File: config.mk
export PLATFORM = asap7
export DESIGN_NAME = hazard_ctrl
export DESIGN_NICKNAME = d
export VERILOG_FILES = /design/src/rtl/hazard_ctrl.sv
export SDC_FILE = /design/constraint.sdc
export NUM_CORES = 1
export LEC_CHECK = 0
export BUFFER_PORTS_ARGS = -buffer_cell BUFx2_ASAP7_75t_R
export CAP_MARGIN = 25
export CELL_PAD_IN_SITES_DETAIL_PLACEMENT = 1
export CELL_PAD_IN_SITES_GLOBAL_PLACEMENT = 1
export CORE_ASPECT_RATIO = 1.2
export CORE_MARGIN = 1
export CORE_UTILIZATION = 50
export CORNER = TC
export DETAILED_ROUTE_END_ITERATION = 8
export GPL_TIMING_DRIVEN = 0
export PLACE_DENSITY_LB_ADDON = 0.08
export SLEW_MARGIN = 10
export SYNTH_ARGS = -nofsm -noshare
export SYNTH_HDL_FRONTEND = slang
export SYNTH_SLANG_ARGS = --single-unit
File: constraint.sdc
# times in ps, capacitances in fF
create_clock -name clk -period 471 [get_ports clk]
set_input_delay 94.2 -clock clk [delete_from_list [all_inputs] [get_ports clk]]
set_output_delay 94.2 -clock clk [all_outputs]
set_load 2 [all_outputs]
File: src/rtl/hazard_ctrl.sv
// rtl/hazard_ctrl.sv - pipeline hazard control: load-use stall, branch flush, EX operand forwarding
// Tracks the EX/MEM/WB occupants so stall, flush and forward decisions need only decode-stage inputs.
module hazard_ctrl (
    input  logic        clk,
    input  logic        rst_n,
    input  logic        id_valid_i,
    input  logic [4:0]  id_rs1_i,
    input  logic [4:0]  id_rs2_i,
    input  logic        id_use_rs1_i,
    input  logic        id_use_rs2_i,
    input  logic [4:0]  id_rd_i,
    input  logic        id_wr_en_i,
    input  logic        id_is_load_i,
    input  logic        br_taken_i,
    input  logic        mem_busy_i,
    output logic        stall_if_o,
    output logic        stall_id_o,
    output logic        flush_id_o,
    output logic [1:0]  fwd_rs1_o,
    output logic [1:0]  fwd_rs2_o,
    output logic [15:0] stall_cnt_o,
    output logic [15:0] flush_cnt_o
);

    logic        ex_valid_q, ex_wr_q, ex_load_q, ex_use1_q, ex_use2_q;
    logic [4:0]  ex_rd_q, ex_rs1_q, ex_rs2_q;
    logic        mem_valid_q, mem_wr_q, mem_load_q;
    logic [4:0]  mem_rd_q;
    logic        wb_valid_q, wb_wr_q;
    logic [4:0]  wb_rd_q;
    logic [15:0] stall_cnt_q, stall_cnt_d;
    logic [15:0] flush_cnt_q, flush_cnt_d;
    logic        load_use;
    logic        ex_valid_d;

    assign load_use = id_valid_i & ex_valid_q & ex_load_q & ex_wr_q & (ex_rd_q != 5'd0)
                    & ((id_use_rs1_i & (id_rs1_i == ex_rd_q))
                     | (id_use_rs2_i & (id_rs2_i == ex_rd_q)));

    assign ex_valid_d = id_valid_i & ~load_use & ~br_taken_i;

    // Control outputs are forced low during reset even though mem_busy_i/br_taken_i feed them directly.
    always_comb begin
        stall_if_o = 1'b0;
        stall_id_o = 1'b0;
        flush_id_o = 1'b0;
        if (rst_n) begin
            if (mem_busy_i) begin
                stall_if_o = 1'b1;
                stall_id_o = 1'b1;
            end else if (br_taken_i) begin
                flush_id_o = 1'b1;
            end else if (load_use) begin
                stall_if_o = 1'b1;
                stall_id_o = 1'b1;
            end
        end
    end

    // A load still in MEM has no data yet, so it is skipped and WB may supply an older value.
    always_comb begin
        fwd_rs1_o = 2'b00;
        if (ex_valid_q & ex_use1_q & (ex_rs1_q != 5'd0)) begin
            if (mem_valid_q & mem_wr_q & ~mem_load_q & (mem_rd_q == ex_rs1_q))
                fwd_rs1_o = 2'b01;
            else if (wb_valid_q & wb_wr_q & (wb_rd_q == ex_rs1_q))
                fwd_rs1_o = 2'b10;
        end
    end

    always_comb begin
        fwd_rs2_o = 2'b00;
        if (ex_valid_q & ex_use2_q & (ex_rs2_q != 5'd0)) begin
            if (mem_valid_q & mem_wr_q & ~mem_load_q & (mem_rd_q == ex_rs2_q))
                fwd_rs2_o = 2'b01;
            else if (wb_valid_q & wb_wr_q & (wb_rd_q == ex_rs2_q))
                fwd_rs2_o = 2'b10;
        end
    end

    always_comb begin
        stall_cnt_d = stall_cnt_q;
        flush_cnt_d = flush_cnt_q;
        if (stall_id_o && stall_cnt_q != 16'hFFFF)
            stall_cnt_d = stall_cnt_q + 16'd1;
        if (flush_id_o && flush_cnt_q != 16'hFFFF)
            flush_cnt_d = flush_cnt_q + 16'd1;
    end

    always_ff @(posedge clk or negedge rst_n) begin
        if (!rst_n) begin
            ex_valid_q  <= 1'b0;
            ex_rd_q     <= 5'd0;
            ex_wr_q     <= 1'b0;
            ex_load_q   <= 1'b0;
            ex_rs1_q    <= 5'd0;
            ex_rs2_q    <= 5'd0;
            ex_use1_q   <= 1'b0;
            ex_use2_q   <= 1'b0;
            mem_valid_q <= 1'b0;
            mem_rd_q    <= 5'd0;
            mem_wr_q    <= 1'b0;
            mem_load_q  <= 1'b0;
            wb_valid_q  <= 1'b0;
            wb_rd_q     <= 5'd0;
            wb_wr_q     <= 1'b0;
            stall_cnt_q <= 16'd0;
            flush_cnt_q <= 16'd0;
        end else begin
            stall_cnt_q <= stall_cnt_d;
            flush_cnt_q <= flush_cnt_d;
            if (!mem_busy_i) begin
                wb_valid_q  <= mem_valid_q;
                wb_rd_q     <= mem_rd_q;
                wb_wr_q     <= mem_wr_q;
                mem_valid_q <= ex_valid_q;
                mem_rd_q    <= ex_rd_q;
                mem_wr_q    <= ex_wr_q;
                mem_load_q  <= ex_load_q;
                ex_valid_q  <= ex_valid_d;
                ex_rd_q     <= id_rd_i;
                ex_wr_q     <= id_wr_en_i;
                ex_load_q   <= id_is_load_i;
                ex_rs1_q    <= id_rs1_i;
                ex_rs2_q    <= id_rs2_i;
                ex_use1_q   <= id_use_rs1_i;
                ex_use2_q   <= id_use_rs2_i;
            end
        end
    end

    assign stall_cnt_o = stall_cnt_q;
    assign flush_cnt_o = flush_cnt_q;

endmodule

# Word-level counts from Yosys, hierarchy flattened
# Cells that the tools add are included.
[word_totals]
reg_bits = 67
inputBits = 24
output_inout_bits = 39
word_cells = 69
[op_classes]
n_addsub = 2
n_eq_ne = 8
mux = 13
bitwise = 24
n_reduce_logical = 5
[op_table]
columns = ["op", "n"]
rows = [
  ["$add 16x1->16 const B", 2],
  ["$ne 16x16->1 const B", 2],
  ["$eq 5x5->1", 6],
  ["$and 1x1->1", 20],
  ["$reduce_bool 5->1", 3],
  ["$mux 2", 6],
  ["$mux 1", 7],
  ["$not 1->1", 3],
  ["$logic_and 1x1->1", 2],
  ["$or 1x1->1", 1],
]

# Longest topological paths before layout
[logic_depth]
word_depth = 10
depth_mapped = 7
depth_no_buf = 7

# Worst setup path after synthesis
# OpenSTA, ideal clock, no wires.
[synth_timing]
path_type = "input-to-output"
startpoint = "in id_rs1_i[4]"
endpoint = "out stall_if_o"
arrival_ps = 256.5
required_ps = 376.8
path_slack_ps = 120.3
cell_stages = 6
n_path_buf = 1
cell_sequence = "XNOR2x2 > OR5x1 > OA22x2 > OA21x2 > INVx3 > BUFx2"
[synth_via]
elab_chain_len = 8
[synth_lines]
columns = ["item", "line", "source"]
rows = [
  ["start: declaration", "7", "input logic [4:0] id_rs1_i,"],
  ["$eq 5x5->1", "37", "& ((id_use_rs1_i & (id_rs1_i == ex_rd_q))"],
  ["$and 1x1->1", "37", ""],
  ["$or 1x1->1", "38", "| (id_use_rs2_i & (id_rs2_i == ex_rd_q)));"],
  ["$and 1x1->1", "37", ""],
  ["$mux 1 (4 in a row)", "--", ""],
  ["end: declaration", "16", "output logic stall_if_o,"],
]
# No other way between the ends.

# Worst setup path in the final report
[layout_timing]
startpoint = "reg ex_rd_q[2]"
endpoint = "out stall_if_o"
[layout_via]
elab_chain_len = 8
word_cells_on_any_way = 12
classes_between = "eq/ne: 2; mux: 4; bitwise: 5; reduce/logical: 1"
[layout_lines]
columns = ["item", "line", "source"]
rows = [
  ["start: declaration", "26", "logic [4:0] ex_rd_q, ex_rs1_q, ex_rs2_q;"],
  ["start signal: assignment", "121", "ex_rd_q <= id_rd_i;"],
  ["$eq 5x5->1, on equally long branches", "37, 38", ""],
  ["$and 1x1->1, on equally long branches", "37, 38", ""],
  ["$or 1x1->1", "38", ""],
  ["$and 1x1->1 *", "37", ""],
  ["$mux 1 *", "53", "end else if (load_use) begin"],
  ["$mux 1 *", "51", "end else if (br_taken_i) begin"],
  ["$mux 1 *", "48", "if (mem_busy_i) begin"],
  ["$mux 1 *", "47", "if (rst_n) begin"],
]
# Mark *: on every way between the ends. The rest lies on a longest branch, timed or not.

==> metrics.csv <==
stage,metric,value,unit
run_status,status,finished clean,
synth,synth-seq-cells,67,
drt,drtPass1Iterations,4,
layout,syn_to_final_growth,22.7,%
pwr,ir_worst_vdd,2.57,mV
floorplan,io_pins,63,
synth,synth_top_area_share,47.5,%
sta,timing.slew.headroom,73.2,%
layout,drive_above_1_share,36.0,%
sta,setup_violations,0,
critical_path,required,377,ps
synth,synth_warnings,1,
clock_network,cts_root_buf,BUFx4,
pwr,leakagePower,44.8,nW
drt,wirelength,1.03,mm
clock_network,cts_buffer_depth,2,
layout,fin_cells,576,
layout,num_antenna_cells,0,
sta,tightestPinTransition,85.7,ps
floorplan,core,104,µm²
grt,grt_pass1_vias,3569,
grt,grt_max_degree,29,
critical_path,worst_setup_path_start_kind,flop,
sta,finalHoldViolations,0,
drt,drtIter0Drc,95,
clock_network,cts_resized,0,
drt,drc_errors,0,
synth,synthCells,349,
place,dpl.hpwl,829,µm
drt,vias,3526,
critical_path,reg2regPathDepth,7,
drt,wl_per_cell,1.79,µm
grt,grt_pass1_wl,1.71,mm
flow_run,drv_cap,0,
clock_network,cts_max_level,3,
grt,track_usage,8.72,%
place,gp_congestion,0.575,
place,place_inst,561,
min_path,min-delay-path-class,in -> async,
floorplan,start_util,51.4,%
layout,fin_util,63.1,%
sta,rsz0062_at_grt,false,
floorplan,die_w,11.4,µm
synth,yosys-top-cells-area,"DFFASRHQNx1 48%, XNOR2x2 8.7%, OAI21x1 4.4%",
synth,synthesis.area,53.5,µm²
drt,via_per_inst,6.12,
pwr,power.density,7940,mW/mm²
drt,antenna_left,0,
clock_network,clk_latency,62,ps
clock_network,cts_setup_buffers,0,
clock_network,cts_hold_buffers,0,
place,portBuffers,62,
layout,mostFrequentLayoutCell,BUFx2,
sta,worst_clock_skew,3.45,ps
grt,grt_remaining_overflow,0,
clock_network,cts_tree,built,
clock_network,cts.sinks,67,
layout,layout.nets,514,
synth,syn_avg_cell_area,0.153,µm²
floorplan,row_count,41,
sta,min_period,438,ps
layout,multi_input_area,24.8,µm²
floorplan,die-height,13.3,µm
layout,regArea,25.4,µm²
synth,synth_top_area_cell,DFFASRHQNx1,
sta,maxSlewViolCount,0,
critical_path,crit_path_end_kind,output pin,
critical_path,arrival,344,ps
critical_path,crit_type,reg -> out,
synth,yosysSeqAreaShare,47.5,%
sta,max_freq,2.28,GHz
layout,final_cell_mix,"72 x BUFx2, 67 x DFFASRHQNx1, 67 x TIEHIx1, 53 x INVx1, 29 x XNOR2x2",
critical_path,path_max_fanout,6,
clock_network,cts_buffers,9,
layout,n_fill_cell,765,
sta,period_share,93.1,%
floorplan,die_area,152,µm²
synth,ys_types,34,
clock_network,path_clk_slew,21,ps
-- power by group --
| group | switching (mW) | internal [mW] |
|---|---|---|
| Clock | 0.0567 | 0.0622 |
| Combinational | 0.0820 | 0.0871 |
| Sequential | 0.0438 | 0.189 |
-- Yosys cell counts, drive strengths merged --
library cell,number
AO222,1
AO21,10
OAI21,20
OR4,10
AND5,7
XNOR2,36
AND2,22
NAND3,1
OR3,14
OA21,11
XOR2,10
OA22,1
BUF,9
TIEHI,1
INV,56
NAND2,24
AND3,7
OR2,5
NOR3,2
AO31,1
DFFASRHQN,67
OA211,1
OR5,3
AND4,6
AOI21,12
NOR2,11
AO211,1
-- per-layer routing --
layer	up-vias	wire length, µm	part of all wire, %	track usage (%)
M1	1341	-	-	-
M2	1973	345	34	17.5
M7	-	0	0	0
M3	155	558	54	18.6
M4	57	69	6.7	2.30
M5	0	56	5.4	4.33
M6	0	0	0	0
-- final timing paths --
kind / from / endpoint / slack [ps]
setup reg to reg: ex_rd_q[2] / stall_cnt_o[6] / 128
hold / removal: rst_n / ex_rs1_q[0] / 38
setup / recovery: ex_rd_q[2] / stall_if_o / 33
min in group clk: id_rd_i[2] / ex_rd_q[2] / 50
max in group asynchronous: rst_n / ex_load_q / 359
hold reg to reg: ex_use1_q / ex_use1_q / 57
-- cell type report --
class,instances,share of cell area (%)
sequential,67,38.7
multi-input combinational,216,37.8
timing repair buffer,64,7.87
tie,67,4.47
inverter,56,3.82
tap,82,3.65
clock buffer,14,2.47
buffer,9,1.11
clock inverter,1,0.111
-- critical path: stages, from the launching register on --
cell and delay [ps]:
DFFASRHQNx1 83, AND5x1 38, OR5x1 56, OR2x2 28, OA21x2 29, INVx3 10, BUFx2 17, BUFx2 20
-- cell families (layout without fill, tap and decap cells) --
kind of cell	Yosys count	in the layout	synth area share [%]
xor+xnor	46	46	14.0
flops	67	67	47.5
compound gates	58	58	12.4
buf+inv	65	144	6.06
simple gates	112	112	19.9
other cells	1	67	0.0818
-- metrics by stage --
step | hold WS [ps] | power [mW] | area (µm²) | setup slack, ps | setup TNS [ps]
finish | 38.2 | 0.521 | 65.6 | 32.6 | 0
global route | 36.8 | 0.540 | 65.6 | 18.1 | 0
CTS | 39.1 | 0.524 | 65.6 | 31.2 | 0
detailed placement | 59.0 | 0.408 | 63.9 | 70.8 | 0
global placement | 57.8 | 0.402 | 63.2 | -3.02 | -3.02
floorplan | 54.0 | 0.355 | 56.3 | 120 | 0
-- flip-flops by register name, summed over array words and instances (netlist names) --
signal / count
ex_load_q: 1
ex_use2_q: 1
stall_cnt_o: 16
wb_valid_q: 1
flush_cnt_o: 16
mem_rd_q: 5
ex_valid_q: 1
ex_rd_q: 5
ex_rs1_q: 5
mem_wr_q: 1
mem_valid_q: 1
wb_wr_q: 1
ex_wr_q: 1
wb_rd_q: 5
mem_load_q: 1
ex_use1_q: 1
ex_rs2_q: 5
(Power assumes the default switching activity.)
